===== config.mk =====
export PLATFORM = ihp-sg13g2
export DESIGN_NAME = pipe_ctrl_flat
export DESIGN_NICKNAME = d
export VERILOG_FILES = /design/src/rtl/pipe_ctrl_if.sv /design/src/rtl/pipe_ctrl.sv /design/src/flat_wrapper.sv
export SDC_FILE = /design/constraint.sdc
export NUM_CORES = 1
export LEC_CHECK = 0
export BUFFER_PORTS_ARGS = -buffer_cell sg13g2_buf_2
export CORE_ASPECT_RATIO = 0.6
export CORE_MARGIN = 30
export CORE_UTILIZATION = 59
export DETAILED_ROUTE_END_ITERATION = 7
export PLACE_DENSITY = 0.87
export SETUP_SLACK_MARGIN = 0.4
export SYNTH_ARGS = -nofsm -noshare
export SYNTH_HDL_FRONTEND = slang
export SYNTH_SLANG_ARGS = --single-unit
export TNS_END_PERCENT = 50

===== constraint.sdc =====
create_clock -name clk -period 3.7 [get_ports clk]
set_input_delay 0.185 -clock clk [delete_from_list [all_inputs] [get_ports clk]]
set_output_delay 0.185 -clock clk [all_outputs]
set_load 0.01 [all_outputs]

===== src/rtl/pipe_ctrl_if.sv =====
// Pipeline-control bundle: hazard observations from the pipeline registers in,
// stall/bubble controls, halted flag and performance counters out.
interface pipe_ctrl_if;
  logic [3:0]  D_icode;
  logic [3:0]  d_srcA;
  logic [3:0]  d_srcB;
  logic [3:0]  E_icode;
  logic [3:0]  E_dstM;
  logic        e_Cnd;
  logic [3:0]  M_icode;
  logic [2:0]  m_stat;
  logic [3:0]  W_icode;
  logic [2:0]  W_stat;

  logic        F_stall;
  logic        D_stall;
  logic        D_bubble;
  logic        E_bubble;
  logic        M_bubble;
  logic        W_stall;
  logic        set_cc;

  logic        halted;
  logic [31:0] cycle_cnt;
  logic [31:0] stall_cnt;
  logic [31:0] bubble_cnt;
  logic [31:0] retire_cnt;

  // No handshake: every signal is a level that is valid each cycle; the
  // controller answers combinationally in the same cycle it sees the inputs.
  modport master (
    output D_icode, d_srcA, d_srcB, E_icode, E_dstM, e_Cnd,
           M_icode, m_stat, W_icode, W_stat,
    input  F_stall, D_stall, D_bubble, E_bubble, M_bubble, W_stall, set_cc,
           halted, cycle_cnt, stall_cnt, bubble_cnt, retire_cnt
  );

  modport slave (
    input  D_icode, d_srcA, d_srcB, E_icode, E_dstM, e_Cnd,
           M_icode, m_stat, W_icode, W_stat,
    output F_stall, D_stall, D_bubble, E_bubble, M_bubble, W_stall, set_cc,
           halted, cycle_cnt, stall_cnt, bubble_cnt, retire_cnt
  );
endinterface


===== src/rtl/pipe_ctrl.sv =====
// Y86-style pipeline hazard controller: load/use, ret and mispredict handling,
// exception drain/halt FSM and free-running performance counters.
module pipe_ctrl (
  input  logic        clk,
  input  logic        rst,
  pipe_ctrl_if.slave  bus,
  output logic [1:0]  state_o
);

  localparam logic [3:0] I_HALT   = 4'h0;
  localparam logic [3:0] I_NOP    = 4'h1;
  localparam logic [3:0] I_MRMOVQ = 4'h5;
  localparam logic [3:0] I_OPQ    = 4'h6;
  localparam logic [3:0] I_JXX    = 4'h7;
  localparam logic [3:0] I_RET    = 4'h9;
  localparam logic [3:0] I_POPQ   = 4'hB;
  localparam logic [3:0] RNONE    = 4'hF;

  localparam logic [2:0] S_AOK = 3'd1;
  localparam logic [2:0] S_HLT = 3'd2;
  localparam logic [2:0] S_ADR = 3'd3;
  localparam logic [2:0] S_INS = 3'd4;

  typedef enum logic [1:0] {
    ST_RUN    = 2'd0,
    ST_DRAIN  = 2'd1,
    ST_HALTED = 2'd2
  } state_t;

  state_t state_q, state_d;

  logic [31:0] cycle_cnt_q,  cycle_cnt_d;
  logic [31:0] stall_cnt_q,  stall_cnt_d;
  logic [31:0] bubble_cnt_q, bubble_cnt_d;
  logic [31:0] retire_cnt_q, retire_cnt_d;

  logic load_use;
  logic ret_pend;
  logic mispred;
  logic exc_m;
  logic exc_w;
  logic halt_edge;

  logic f_stall;
  logic d_stall;
  logic d_bubble;
  logic e_bubble;
  logic m_bubble;
  logic w_stall;
  logic cc_en;

  // Hazard detection
  always_comb begin
    load_use = ((bus.E_icode == I_MRMOVQ) || (bus.E_icode == I_POPQ)) &&
               (bus.E_dstM != RNONE) &&
               ((bus.E_dstM == bus.d_srcA) || (bus.E_dstM == bus.d_srcB));
    ret_pend = (bus.D_icode == I_RET) || (bus.E_icode == I_RET) ||
               (bus.M_icode == I_RET);
    mispred  = (bus.E_icode == I_JXX) && !bus.e_Cnd;
    exc_m    = (bus.m_stat == S_ADR) || (bus.m_stat == S_INS) ||
               (bus.m_stat == S_HLT);
    exc_w    = (bus.W_stat == S_ADR) || (bus.W_stat == S_INS) ||
               (bus.W_stat == S_HLT);
  end

  // State transitions; exc_w beats exc_m when both arrive together
  always_comb begin
    state_d = state_q;
    unique case (state_q)
      ST_RUN: begin
        if (exc_w)      state_d = ST_HALTED;
        else if (exc_m) state_d = ST_DRAIN;
      end
      ST_DRAIN: begin
        if (exc_w)       state_d = ST_HALTED;
        else if (!exc_m) state_d = ST_RUN;
      end
      ST_HALTED: state_d = ST_HALTED;
      default:   state_d = ST_RUN;
    endcase
  end

  // Control outputs. load_use owns D when it collides with a pending ret.
  always_comb begin
    f_stall  = 1'b0;
    d_stall  = 1'b0;
    d_bubble = 1'b0;
    e_bubble = 1'b0;
    m_bubble = 1'b0;
    w_stall  = 1'b0;
    cc_en    = 1'b0;
    if (rst) begin
      f_stall = 1'b0;
    end else if (state_q == ST_HALTED) begin
      f_stall  = 1'b1;
      d_stall  = 1'b1;
      w_stall  = 1'b1;
      m_bubble = 1'b1;
    end else begin
      f_stall  = load_use | ret_pend;
      d_stall  = load_use;
      d_bubble = mispred | (ret_pend & !load_use);
      e_bubble = mispred | load_use;
      m_bubble = exc_m | exc_w;
      w_stall  = exc_w;
      cc_en    = (bus.E_icode == I_OPQ) & !exc_m & !exc_w;
    end
  end

  assign halt_edge = (state_q != ST_HALTED) && (state_d == ST_HALTED);

  // Counters only move outside HALTED; the halting HLT instruction retires once.
  always_comb begin
    cycle_cnt_d  = cycle_cnt_q;
    stall_cnt_d  = stall_cnt_q;
    bubble_cnt_d = bubble_cnt_q;
    retire_cnt_d = retire_cnt_q;
    if (state_q != ST_HALTED) begin
      cycle_cnt_d = cycle_cnt_q + 32'd1;
      if (d_stall)
        stall_cnt_d = stall_cnt_q + 32'd1;
      if (d_bubble || e_bubble)
        bubble_cnt_d = bubble_cnt_q + 32'd1;
      if (((bus.W_stat == S_AOK) && (bus.W_icode != I_NOP)) ||
          (halt_edge && (bus.W_stat == S_HLT)))
        retire_cnt_d = retire_cnt_q + 32'd1;
    end
  end

  always_ff @(posedge clk) begin
    if (rst) begin
      state_q      <= ST_RUN;
      cycle_cnt_q  <= 32'd0;
      stall_cnt_q  <= 32'd0;
      bubble_cnt_q <= 32'd0;
      retire_cnt_q <= 32'd0;
    end else begin
      state_q      <= state_d;
      cycle_cnt_q  <= cycle_cnt_d;
      stall_cnt_q  <= stall_cnt_d;
      bubble_cnt_q <= bubble_cnt_d;
      retire_cnt_q <= retire_cnt_d;
    end
  end

  assign bus.F_stall    = f_stall;
  assign bus.D_stall    = d_stall;
  assign bus.D_bubble   = d_bubble;
  assign bus.E_bubble   = e_bubble;
  assign bus.M_bubble   = m_bubble;
  assign bus.W_stall    = w_stall;
  assign bus.set_cc     = cc_en;
  assign bus.halted     = (state_q == ST_HALTED) && !rst;
  assign bus.cycle_cnt  = cycle_cnt_q;
  assign bus.stall_cnt  = stall_cnt_q;
  assign bus.bubble_cnt = bubble_cnt_q;
  assign bus.retire_cnt = retire_cnt_q;
  assign state_o        = state_q;

  // HALT icode is decoded upstream; referenced here only to keep the encoding table complete.
  logic unused_halt_code;
  assign unused_halt_code = ^I_HALT;

endmodule


===== src/flat_wrapper.sv =====
// flat-port wrapper written by rule: the top's interface ports become plain ports
module pipe_ctrl_flat 
  (clk, rst, state_o, bus_D_icode, bus_d_srcA, bus_d_srcB, bus_E_icode, bus_E_dstM, bus_e_Cnd, bus_M_icode, bus_m_stat, bus_W_icode, bus_W_stat, bus_F_stall, bus_D_stall, bus_D_bubble, bus_E_bubble, bus_M_bubble, bus_W_stall, bus_set_cc, bus_halted, bus_cycle_cnt, bus_stall_cnt, bus_bubble_cnt, bus_retire_cnt);
  pipe_ctrl_if bus_i ();
  input  logic clk;
  input  logic rst;
  output logic [1:0] state_o;
  input wire logic [$bits(bus_i.D_icode)-1:0] bus_D_icode;
  input wire logic [$bits(bus_i.d_srcA)-1:0] bus_d_srcA;
  input wire logic [$bits(bus_i.d_srcB)-1:0] bus_d_srcB;
  input wire logic [$bits(bus_i.E_icode)-1:0] bus_E_icode;
  input wire logic [$bits(bus_i.E_dstM)-1:0] bus_E_dstM;
  input wire logic [$bits(bus_i.e_Cnd)-1:0] bus_e_Cnd;
  input wire logic [$bits(bus_i.M_icode)-1:0] bus_M_icode;
  input wire logic [$bits(bus_i.m_stat)-1:0] bus_m_stat;
  input wire logic [$bits(bus_i.W_icode)-1:0] bus_W_icode;
  input wire logic [$bits(bus_i.W_stat)-1:0] bus_W_stat;
  output wire logic [$bits(bus_i.F_stall)-1:0] bus_F_stall;
  output wire logic [$bits(bus_i.D_stall)-1:0] bus_D_stall;
  output wire logic [$bits(bus_i.D_bubble)-1:0] bus_D_bubble;
  output wire logic [$bits(bus_i.E_bubble)-1:0] bus_E_bubble;
  output wire logic [$bits(bus_i.M_bubble)-1:0] bus_M_bubble;
  output wire logic [$bits(bus_i.W_stall)-1:0] bus_W_stall;
  output wire logic [$bits(bus_i.set_cc)-1:0] bus_set_cc;
  output wire logic [$bits(bus_i.halted)-1:0] bus_halted;
  output wire logic [$bits(bus_i.cycle_cnt)-1:0] bus_cycle_cnt;
  output wire logic [$bits(bus_i.stall_cnt)-1:0] bus_stall_cnt;
  output wire logic [$bits(bus_i.bubble_cnt)-1:0] bus_bubble_cnt;
  output wire logic [$bits(bus_i.retire_cnt)-1:0] bus_retire_cnt;
  assign bus_i.D_icode = bus_D_icode;
  assign bus_i.d_srcA = bus_d_srcA;
  assign bus_i.d_srcB = bus_d_srcB;
  assign bus_i.E_icode = bus_E_icode;
  assign bus_i.E_dstM = bus_E_dstM;
  assign bus_i.e_Cnd = bus_e_Cnd;
  assign bus_i.M_icode = bus_M_icode;
  assign bus_i.m_stat = bus_m_stat;
  assign bus_i.W_icode = bus_W_icode;
  assign bus_i.W_stat = bus_W_stat;
  assign bus_F_stall = bus_i.F_stall;
  assign bus_D_stall = bus_i.D_stall;
  assign bus_D_bubble = bus_i.D_bubble;
  assign bus_E_bubble = bus_i.E_bubble;
  assign bus_M_bubble = bus_i.M_bubble;
  assign bus_W_stall = bus_i.W_stall;
  assign bus_set_cc = bus_i.set_cc;
  assign bus_halted = bus_i.halted;
  assign bus_cycle_cnt = bus_i.cycle_cnt;
  assign bus_stall_cnt = bus_i.stall_cnt;
  assign bus_bubble_cnt = bus_i.bubble_cnt;
  assign bus_retire_cnt = bus_i.retire_cnt;
  pipe_ctrl u_core (.clk(clk), .rst(rst), .bus(bus_i), .state_o(state_o));
endmodule

Yosys cells after proc, flatten, opt, wreduce, memory -nomap -nowiden
Index checks and enable logic that the tools add are counted.

Input port bits: 37. Logic and storage cells: 83. Output and inout bits: 138. Bits in registers: 130.

Reductions and logical operators: 26. Multiplexer cells: 19. $add $sub $neg: 4. Equality and inequality tests: 22. Bitwise logic cells: 7.

Operators by type and width (number): 32-bit by 1-bit adder with 32-bit output, second input constant (4); 4-bit equality test, second input constant (4); 1-bit 2-to-1 mux (14); 3-bit by 2-bit equality test with 1-bit output, second input constant (4); 4-bit by 3-bit equality test with 1-bit output, second input constant (3); 1-bit logical OR (10); 4-bit equality test (2); 2-bit 2-to-1 mux (4); 1-bit logical AND (7); 3-bit equality test, second input constant (2); 2-bit one-hot mux with 3 select lines (1); 2-bit AND reduction (3); 1-bit logical NOT (5); 2-bit equality test, second input constant (2); 4-bit by 1-bit inequality test with 1-bit output, second input constant (1); 4-bit inequality test, second input constant (1); 1-bit OR (4); 1-bit AND (3); 3-bit by 1-bit equality test with 1-bit output, second input constant (1); 2-bit by 1-bit equality test with 1-bit output, second input constant (1); 2-bit logical NOT (1); 2-bit inequality test, second input constant (1).

Longest topological paths before layout
Gate-level depths: netlist (run 1).

Word-level depth: 11. Gate-level depth with buffers: 12. Mapped depth without buffers: 8.

Worst setup path after synthesis (run 1)
OpenSTA, ideal clock, no wires.

Path kind: input-to-reg. Start: input port bus_E_dstM[3]. End: register u_core.stall_cnt_q[28] (netlist: u_core.bus.stall_cnt[28]). Path buffers: 3. Required time: 3578 ps. Stages on the path: 10. Setup time: 122 ps. Arrival time: 1453 ps. Path slack: 2126 ps. Cells stage by stage: xnor2_1 nand4_1 a221oi_1 buf_2 and4_1 buf_4 nand4_1 buf_4 nor3_1 mux2_1.

Word-level cells in the longest chain between the ends: 6. Elaborated cells on any way between the ends: 9. Those cells by class: eq/ne (3); mux (2); reduce/logical (4).

Ends and longest elaborated chain: start: declaration (line flat_wrapper.sv:12) `input wire logic [$bits(bus_i.E_dstM)-1:0] bus_E_dstM;`; 4-bit inequality test / 4-bit equality test (equally long branches) (line pipe_ctrl.sv:55, pipe_ctrl.sv:56); 1-bit logical AND / 1-bit logical OR (equally long branches) (line pipe_ctrl.sv:54, pipe_ctrl.sv:56); 1-bit logical AND * (line pipe_ctrl.sv:55) `(bus.E_dstM != RNONE) &&`; 1-bit 2-to-1 mux * (line pipe_ctrl.sv:94) `end else if (state_q == ST_HALTED) begin`; 1-bit 2-to-1 mux * (line pipe_ctrl.sv:92) `if (rst) begin`; 2-bit AND reduction (no line) *; end signal: assignment (line pipe_ctrl.sv:140) `stall_cnt_q <= stall_cnt_d;`; end: declaration (line pipe_ctrl.sv:33) `logic [31:0] stall_cnt_q, stall_cnt_d;`.

Mark *: on every way between the ends. The rest lies on a longest branch, timed or not. A chain may end at the register's enable or synchronous reset.

Worst setup path in the final report (run 1)
Start: register u_core.state_q[0] (netlist: u_core.state_o[0]). End: output port bus_E_bubble.

Word-level cells in the longest chain between the ends: 3.

Ends and longest elaborated chain: start: declaration (line pipe_ctrl.sv:30) `state_t state_q, state_d;`; start signal: assignment (line pipe_ctrl.sv:138) `state_q <= state_d;`; 2-bit equality test (line pipe_ctrl.sv:94); 1-bit 2-to-1 mux (line pipe_ctrl.sv:94); 1-bit 2-to-1 mux (line pipe_ctrl.sv:92); end: declaration (line flat_wrapper.sv:21) `output wire logic [$bits(bus_i.E_bubble)-1:0] bus_E_bubble;`.

Every way passes these cells.

==> out/summary.txt, run 1 <==
Post-CTS Setup Bufs: 0
dpl hpwl: 21.7 mm
core area: 20500 sq um
Root Buffer: buf_8
setup TNS: 0 ps
Finished Cell Area: 16400 sq um
Final Skew: 8.03 ps
f_max: 0.480 GHz
failing checks: max-fanout violations
Die Y: 173 microns
Worst EP required: 3510 ps
total gr overflow: 0
Slew headroom: 75.5%
largest net degree at the start of global routing: 17
actual slew at the worst max-slew pin: 615 ps
DRC violations left: 0
clock buffer count from CTS: 49
WL final: 27.9 mm
Area growth, synth to finish: 31.4%
PortBufs: 174
chip width: 248 microns
Final Setup Violations: 0
vias: 5950
first-pass GRT wire length: 42.7 mm
vias in the first global route: 6196
final period utilization: 56.3%
max-fanout violation count: 1
Initial Util: 60.8%
pwr/cell area: 233 nW/um^2
run status: finished, violations left
average wire per standard cell: 25.8 microns
Tmin final: 2080 ps
ant diodes: 0
cells after synthesis: 739
DRT Pass-1 Iters: 4
Hold-fix buffers, CTS: 0
final antenna-violating net count: 0
YS warnings: 1
Pleak: 367 nW
CTS tree: built
CP Launch Type: flop
worst endpoint data arrival time: 1900 ps
gp weighted congestion: 0.548
peak supply drop: 1.99 mV
Total GRT Usage: 8.57%
commonest non-fill, non-tap cell in the layout: buf_2
crit path kind: flop to output port
placed inst area: 14900 sq um
Worst-Skew Late Latency: 360 ps
die area: 42800 sq um
initial antenna violation count: 0
hold slack: 92.2 ps
Post-CTS Resized: 0
Distinct cells, synth: 34
Ports: 175
Slew Viols, Final: 0
fillers: 843
TAP cells: 0
Clock Sinks: 130
Netlist Area Pre-Place: 12500 sq um
prevailing post-synth register cell: dfrbpq_1
Max clock buf depth: 3
share of cells above drive strength 1: 21.2%
worst min path class: input port to flop
Seq cells post-synth: 130
Vias per Instance: 5.49
Worst-path clk slew: 20 ps
Max FO, Critical Path: 8
number of max-cap violations: 0
H-tree lvl count: 5
RSZ-0062 raised after global routing: false
most frequent cells in the layout: buf_2, dfrbpq_1, tiehi, nor2_1, nand2_1
drt initial violations: 298
nets: 1120
sequential-to-total area share from yosys stat: 51.0%
Core Rows: 29
Mean Syn Cell Area: 16.9 sq um
final hold vios: 0
CP endpoint kind: output port
-- sequential cells by signal (all words and copies together) (netlist names) --
name / cells
u_core.bus.retire_cnt: 32
u_core.state_o: 2
u_core.bus.bubble_cnt: 32
u_core.bus.cycle_cnt: 32
u_core.bus.stall_cnt: 32
-- routing by layer --
metal   wire length, microns  up-vias  track usage (%)  part of all wire (%)
Metal3                 11300      113             12.6                    41
Metal5                     6        -                0                 0.022
Metal2                 15900     2692             22.9                    57
Metal4                   659        2           0.0731                   2.4
Metal1                     -     3143                -                     -
-- critical path: stages (launching register included) --
cell,delay [ps]
dfrbpq_1,200
nand2b_2,160
nand4_1,130
a221oi_1,370
nor2b_1,320
inv_1,210
buf_2,140
-- metrics by stage --
step	total power, mW	instances	utilization, %	setup slack (ps)
global placement	2.04	1032	72.6	1640
global route	3.91	1083	79.9	1420
CTS	3.83	1083	79.9	1580
finish	3.82	1083	79.9	1620
detailed placement	2.04	1032	72.6	1550
floorplan	1.99	868	-	2130
-- cells by family (layout without fill, tap and decap cells) --
| group | after synthesis | in the layout | share of synthesized area [%] |
|---|---|---|---|
| and+or+nand+nor | 379 | 379 | 27.5 |
| DFF | 130 | 130 | 51.0 |
| xor gates and xnor gates | 100 | 100 | 11.6 |
| buffers and inverters | 63 | 278 | 3.61 |
| AOI/OAI and AO/OA | 50 | 50 | 3.90 |
| muxes | 16 | 16 | 2.33 |
| other | 1 | 130 | 0.0581 |
-- Yosys cell counts (all sizes together) (3+ instances only) --
library cell / number / area share (%)
a21oi: 27 / 2.0
and2: 17 / 1.3
and3: 13 / 1.3
and4: 21 / 2.4
buf: 40 / 2.6
dfrbpq: 130 / 51
inv: 23 / 1.0
mux2: 16 / 2.3
nand2: 60 / 3.5
nand2b: 6 / 0.48
nand3: 41 / 3.0
nand3b: 6 / 0.61
nand4: 31 / 2.7
nor2: 122 / 7.1
nor2b: 23 / 1.7
nor3: 17 / 1.3
nor4: 7 / 0.79
o21ai: 17 / 1.2
or2: 8 / 0.58
or3: 4 / 0.41
or4: 3 / 0.35
xnor2: 46 / 5.3
xor2: 54 / 6.3
-- final timing paths --
path | start | endpoint | slack [ps] | depth (start not counted)
hold reg to reg | u_core.bus.cycle_cnt[25]$_SDFFE_PP0P_ | u_core.bus.cycle_cnt[25]$_SDFFE_PP0P_ | 320 | 2
hold / removal | bus_m_stat[0] | u_core.state_o[0]$_SDFF_PP0_ | 90 | 4
setup / recovery | u_core.state_o[0]$_SDFF_PP0_ | bus_E_bubble | 1620 | 6
setup reg to reg | u_core.state_o[0]$_SDFF_PP0_ | u_core.bus.bubble_cnt[9]$_SDFFE_PP0P_ | 1700 | 8
-- where the power goes --
group / switching (mW) / internal [mW]
sequential: 0.00685 / 1.92
combinational: 0.0681 / 0.0362
clock: 0.512 / 1.28
-- final cells by class --
cell class	instances	area [sq um]	area share (%)
Tie cell	130	943	5.75
Multi-Input combinational cell	545	5660	34.5
Sequential cell	130	6370	38.8
Inverter	23	125	0.763
Timing Repair Buffer	204	1800	11.0
Clock buffer	49	1500	9.17
Clock inverter	2	10.9	0.0664
Power figures use the tool's default switching activity.
==> inputs of run 2 (changes only) <==
CORE_UTILIZATION = 50   (was 59)
PLACE_DENSITY = 0.78   (was 0.87)
clock period = 1.85 ns   (was 3.7 ns; I/O delays follow)
==> out/summary.txt, run 2 (synthesis gave the netlist of run 1 again) <==
run status: finished, violations left
failing checks: max-fanout violations
PortBufs: 174 (unchanged)
Initial Util: 50.7% (-10 points)
Root Buffer: buf_8
hold slack: 26.5 ps (-65.7 ps)
number of max-cap violations: 0 (unchanged)
Post-Layout Cell Count: 1179 (+8.9%)
Slew headroom: 86.3% (+11 points)
Core Rows: 32 (+10%)
combinational share of power: 3.0% (+0.3 points)
placed cell count: 1036 (+0.39%)
hold path start: bus_m_stat[0]
largest net degree at the start of global routing: 17 (unchanged)
Slew Viols, Final: 0 (unchanged)
Max clock buf depth: 3 (unchanged)
average wire per standard cell: 25.3 microns (-1.8%)
CP Launch Type: flop
reg2reg path depth: 10 (+2)
Psw: 1.21 mW (+110%)
Worst Hold Depth: 4 (unchanged)
initial antenna violation count: 0 (unchanged)
ant diodes: 0 (unchanged)
actual slew at the worst max-slew pin: 343 ps (-273 ps)
slack of the worst reg-to-reg path: 360 ps (-1340 ps)
Worst EP required: 2090 ps (-1420 ps)
peak supply drop: 6.32 mV (+220%)
Area growth, synth to finish: 40.2%
Hold Path Sink: u_core.state_o[0]$_SDFF_PP0_
Max FO, Critical Path: 5 (-3)
Power Internal: 6.50 mW (+100%)
TAP cells: 0 (unchanged)
worst path bufs/invs: 3 (+1)
first-pass GRT wire length: 43.2 mm (+1.2%)
commonest non-fill, non-tap cell in the layout: buf_2
Pleak: 566 nW (+54%)
DR top layer: Metal5
vias in the first global route: 6182 (-0.23%)
critical path's slowest cell: nand4_1
reg-to-reg critical path endpoint: u_core.bus.bubble_cnt[23]$_SDFFE_PP0P_
DRC violations left: 0 (unchanged)
crit path kind: flop to flop
WL final: 29.8 mm (+6.9%)
clock buffer count from CTS: 49 (unchanged)
Final Setup Violations: 0 (unchanged)
Total GRT Usage: 7.78% (-0.80 points)
Tmin final: 1490 ps
dpl hpwl: 22.1 mm (+1.9%)
pwr/cell area: 441 nW/um^2 (+89%)
most frequent cells in the layout: buf_2, tiehi, nor2_1, dfrbpq_1, buf_1
Worst-Skew Late Latency: 360 ps (about the same)
max-fanout violation count: 1 (unchanged)
nets: 1213 (+8.3%)
DR WL Metal4: 905 microns (+37%)
final hold vios: 0 (unchanged)
Ports: 175 (unchanged)
drt initial violations: 333 (+12%)
Max stage delay on crit path: 190 ps (-180 ps)
switching part of the total power: 15.7% (+0.32 points)
share of cells above drive strength 1: 26.0% (+4.8 points)
Final Skew: 6.87 ps (-1.16 ps)
die area: 48100 sq um (+13%)
vias: 6301 (+5.9%)
critical path cell sequence: nand2b_2, buf_1, buf_2, nand2_2, or3_1, nor2b_2, buf_1, a21oi_2, nand4_1, mux2_1
most frequent CP cell: buf_1
H-tree lvl count: 5 (unchanged)
Vias per Instance: 5.34 (-2.7%)
worst min path class: input port to flop
Clock Sinks: 130 (unchanged)
reg2reg start: u_core.state_o[0]$_SDFF_PP0_
DRT Pass-1 Iters: 4 (unchanged)
f_max: 0.669 GHz
CP delay by family, top: simple AND/OR/NAND/NOR gates
CP endpoint kind: flop
Sequential Power Share: 49.9% (-0.4 points)
worst endpoint data arrival time: 1740 ps (-160 ps)
Worst-path clk slew: 20 ps (about the same)
CTS tree: built
clock share of power: 47.1% (+0.2 points)
RSZ-0062 raised after global routing: true
gp weighted congestion: 0.533 (-2.8%)
Metal3 WL: 12.3 mm (+9.0%)
final antenna-violating net count: 0 (unchanged)
chip width: 264 microns (+6.5%)
final period utilization: 80.8%
Die Y: 182 microns (+5.6%)
core area: 24600 sq um (+20%)
total gr overflow: 0 (unchanged)
wl on Metal2: 16.6 mm (+4.0%)
-- run 2: repair_timing --
item | 4_1_cts | 5_1_grt
hold buffers | 2 | 0
setup buffers | 38 | 49
pin swaps | 25 | 33
endpoints found under the setup margin | 90 | 82
endpoints found under the hold margin | 1 | 0
resized for setup | 30 | 42
-- run 2: worst reg2reg max path: cells and delay by family, from the launching register on --
| family | cells | stage delay, ps |
|---|---|---|
| AO/OA/AOI/OAI | 1 | 130 |
| buffers and inverters | 3 | 260 |
| flip-flops | 1 | 180 |
| multiplexers | 1 | 170 |
| AND/OR/NAND/NOR | 5 | 640 |
-- run 2: layout make-up --
type | instances | area, sq um
tie | 130 | 943
sequential | 130 | 6400
clock inverter | 2 | 10.9
timing repair buffer | 297 | 2660
fill | 1129 | 7120
multi-input combinational | 545 | 5820
clock buffer | 52 | 1530
inverter | 23 | 131
-- run 2: worst max-delay path by stage --
| stage | from | end | slack (ps) | depth (start not counted) |
|---|---|---|---|---|
| after CTS | u_core.state_o[1]$_SDFF_PP0_ | u_core.bus.stall_cnt[31]$_SDFFE_PP0P_ | 350 | 9 |
| final | u_core.state_o[0]$_SDFF_PP0_ | u_core.bus.bubble_cnt[23]$_SDFFE_PP0P_ | 360 | 10 |
| after global placement | bus_E_dstM[3] | u_core.bus.bubble_cnt[9]$_SDFFE_PP0P_ | 90 | 9 |
| after global routing | u_core.state_o[0]$_SDFF_PP0_ | u_core.bus.stall_cnt[31]$_SDFFE_PP0P_ | 260 | 9 |
| after floorplan | u_core.bus.retire_cnt[11]$_SDFFE_PP0P_ | u_core.bus.retire_cnt[31]$_SDFFE_PP0P_ | 380 | 9 |
| after detailed placement | bus_E_dstM[1] | u_core.bus.bubble_cnt[9]$_SDFFE_PP0P_ | -20 | 9 |
-- run 2: per-layer routing --
metal	track usage, %	vias to the layer above
Metal1	-	3337
Metal2	19.7	2828
Metal3	12.2	133
Metal4	0.0537	3
Metal5	0	-
-- run 2: stage by stage --
step / cell area [sq um] / setup slack, ps / power [mW] / TNS (ps) / utilization (%)
3_5_place_dp: 14900 / -22.7 / 4.08 / -22.7 / 60.7
4_1_cts: 16900 / 354 / 7.72 / 0 / 68.8
5_1_grt: 17500 / 256 / 7.89 / 0 / 71.1
6_report: 17500 / 355 / 7.71 / 0 / 71.1
3_3_place_gp: 14900 / 89.7 / 4.07 / 0 / 60.7
2_1_floorplan: 13500 / 381 / 3.99 / 0 / -
-- run 2: power groups by stage --
stage / clock network (mW) / registers [mW] / logic (mW)
2_1_floorplan: 0 / 3.87 / 0.115
3_3_place_gp: 0 / 3.87 / 0.201
3_5_place_dp: 0 / 3.88 / 0.205
4_1_cts: 3.66 / 3.84 / 0.214
5_1_grt: 3.79 / 3.85 / 0.256
6_report: 3.63 / 3.85 / 0.230
==> inputs of run 3 (changes only) <==
CORE_UTILIZATION = 55   (was 50)
PLACE_DENSITY = 0.81   (was 0.78)
clock period = 1.4 ns   (was 1.85 ns; I/O delays follow)
==> out/summary.txt, run 3 (synthesis gave the netlist of run 1 again) <==
run status: finished, violations left
failing checks: max-fanout violations, negative setup slack
slack of the worst reg-to-reg path: -80 ps (-430 ps)
crit path kind: flop to flop
Area growth, synth to finish: 52.6%
hold slack: 64.6 ps (+38.1 ps)
Max FO, Critical Path: 3 (-2)
Clock Sinks: 130 (unchanged)
Slew headroom: 89.9% (+3.6 points)
largest net degree at the start of global routing: 17 (unchanged)
Worst EP required: 1640 ps (-450 ps)
Die Y: 177 microns (-3.1%)
RSZ-0062 raised after global routing: true
H-tree lvl count: 5 (unchanged)
final antenna-violating net count: 0 (unchanged)
Worst-path clk slew: 30 ps (about the same)
core area: 22000 sq um (-11%)
dpl hpwl: 23.6 mm (+6.6%)
peak supply drop: 11.2 mV (+77%)
PortBufs: 174 (unchanged)
CTS tree: built
DRC violations left: 0 (unchanged)
total gr overflow: 0 (unchanged)
worst path bufs/invs: 1 (-2)
first-pass GRT wire length: 49.2 mm (+14%)
number of max-cap violations: 0 (unchanged)
nets: 1317 (+8.6%)
Final Setup Violations: 28 (+28)
TAP cells: 0 (unchanged)
clock buffer count from CTS: 49 (unchanged)
fillers: 718 (-36%)
placed inst area: 15900 sq um (+6.3%)
vias in the first global route: 6981 (+13%)
chip width: 254 microns (-3.6%)
worst min path class: input port to flop
commonest non-fill, non-tap cell in the layout: buf_2
Core Rows: 30 (-6.3%)
most frequent cells in the layout: buf_2, buf_1, tiehi, nor2_1, dfrbpq_1
Initial Util: 56.8% (+6.1 points)
final hold vios: 0 (unchanged)
Vias per Instance: 5.61 (+5.0%)
Finished Cell Area: 19000 sq um (+8.9%)
ant diodes: 0 (unchanged)
Ports: 175 (unchanged)
vias: 7235 (+15%)
Max stage delay on crit path: 230 ps (+40 ps)
average wire per standard cell: 28.2 microns (+12%)
DRT Pass-1 Iters: 5 (+1)
Slew Viols, Final: 0 (unchanged)
CP endpoint kind: flop
Tmin final: 1480 ps (-17.6 ps)
gp weighted congestion: 0.550 (+3.3%)
drt initial violations: 542 (+63%)
Max clock buf depth: 3 (unchanged)
f_max: 0.677 GHz (+1.2%)
Pleak: 359 nW (-37%)
Final Skew: 7.70 ps (+0.832 ps)
CP Launch Type: flop
pwr/cell area: 546 nW/um^2 (+24%)
Root Buffer: buf_8
final period utilization: 106% (+25 points)
Worst-Skew Late Latency: 370 ps (about the same)
worst endpoint data arrival time: 1720 ps (-20 ps)
die area: 45000 sq um (-6.6%)
Total GRT Usage: 9.45% (+1.7 points)
critical path cell sequence: nand4_1, nor3_2, and3_1, nand4_1, a21oi_2, buf_1, nand2b_1, a21oi_2
max-fanout violation count: 1 (unchanged)
initial antenna violation count: 0 (unchanged)
WL final: 36.4 mm (+22%)
actual slew at the worst max-slew pin: 254 ps (-89.1 ps)
share of cells above drive strength 1: 33.0% (+6.9 points)
CP delay by family, top: simple AND/OR/NAND/NOR gates
critical path's slowest cell: nand4_1
Final WS setup: -77.3 ps (-432 ps)
## run 3: repair_timing
item	4_1_cts	5_1_grt
setup buffers	54	38
gates resized for setup	106	57
pin swaps	106	58
endpoints found under the hold margin	2	0
hold buffers	2	0
setup endpoints to repair	128	130
## run 3: path summary, 6_finish.rpt
path                                           from                                     end  cells past startpoint
min reg2reg  u_core.bus.retire_cnt[18]$_SDFFE_PP0P_  u_core.bus.retire_cnt[18]$_SDFFE_PP0P_                      2
min                                   bus_W_stat[2]            u_core.state_o[0]$_SDFF_PP0_                      5
max           u_core.bus.bubble_cnt[5]$_SDFFE_PP0P_  u_core.bus.bubble_cnt[30]$_SDFFE_PP0P_                      8
max reg2reg   u_core.bus.bubble_cnt[5]$_SDFFE_PP0P_  u_core.bus.bubble_cnt[30]$_SDFFE_PP0P_                      8
## run 3: area by class of cell
class / instances / area, sq um / area share (%)
clock inverter: 2 / 10.9 / 0.0572
tie: 130 / 943 / 4.95
inverter: 23 / 142 / 0.743
timing repair buffer: 401 / 3910 / 20.5
clock buffer: 58 / 1570 / 8.24
sequential: 130 / 6420 / 33.7
multi-input combinational: 545 / 6050 / 31.8
## run 3: power by group
group          internal [mW]  total (mW)  switching [mW]
clock network           3.46        4.92            1.46
registers               5.07        5.07         0.00751
logic                  0.167       0.398           0.231
total                   8.69        10.4            1.70
## run 3: routing by layer
layer / global-route usage [%] / up-vias / wire (microns)
Metal2: 25.1 / 3385 / 20800
Metal1: - / 3558 / -
Metal3: 13.7 / 290 / 13900
Metal5: 0 / - / 11
Metal4: 0.348 / 2 / 1620
## run 3: through the flow
step | std cells | util, % | setup slack (ps) | setup TNS, ps | power (mW)
6_report | 1289 | 86.6 | -77.3 | -693 | 10.4
5_1_grt | 1289 | 86.6 | -144 | -6240 | 10.6
4_1_cts | 1251 | 84.0 | -5.75 | -15.5 | 10.3
3_5_place_dp | 1135 | 72.2 | -223 | -8180 | 5.42
3_3_place_gp | 1135 | 72.2 | -154 | -5350 | 5.41
2_1_floorplan | 868 | - | -42.1 | -104 | 5.28
## run 3: worst reg2reg max path, stage by stage (launching register included)
cell and delay, ps:
dfrbpq_1 190, nand4_1 190, nor3_2 160, and3_1 200
nand4_1 230, a21oi_2 150, buf_1 100, nand2b_1 80
a21oi_2 60
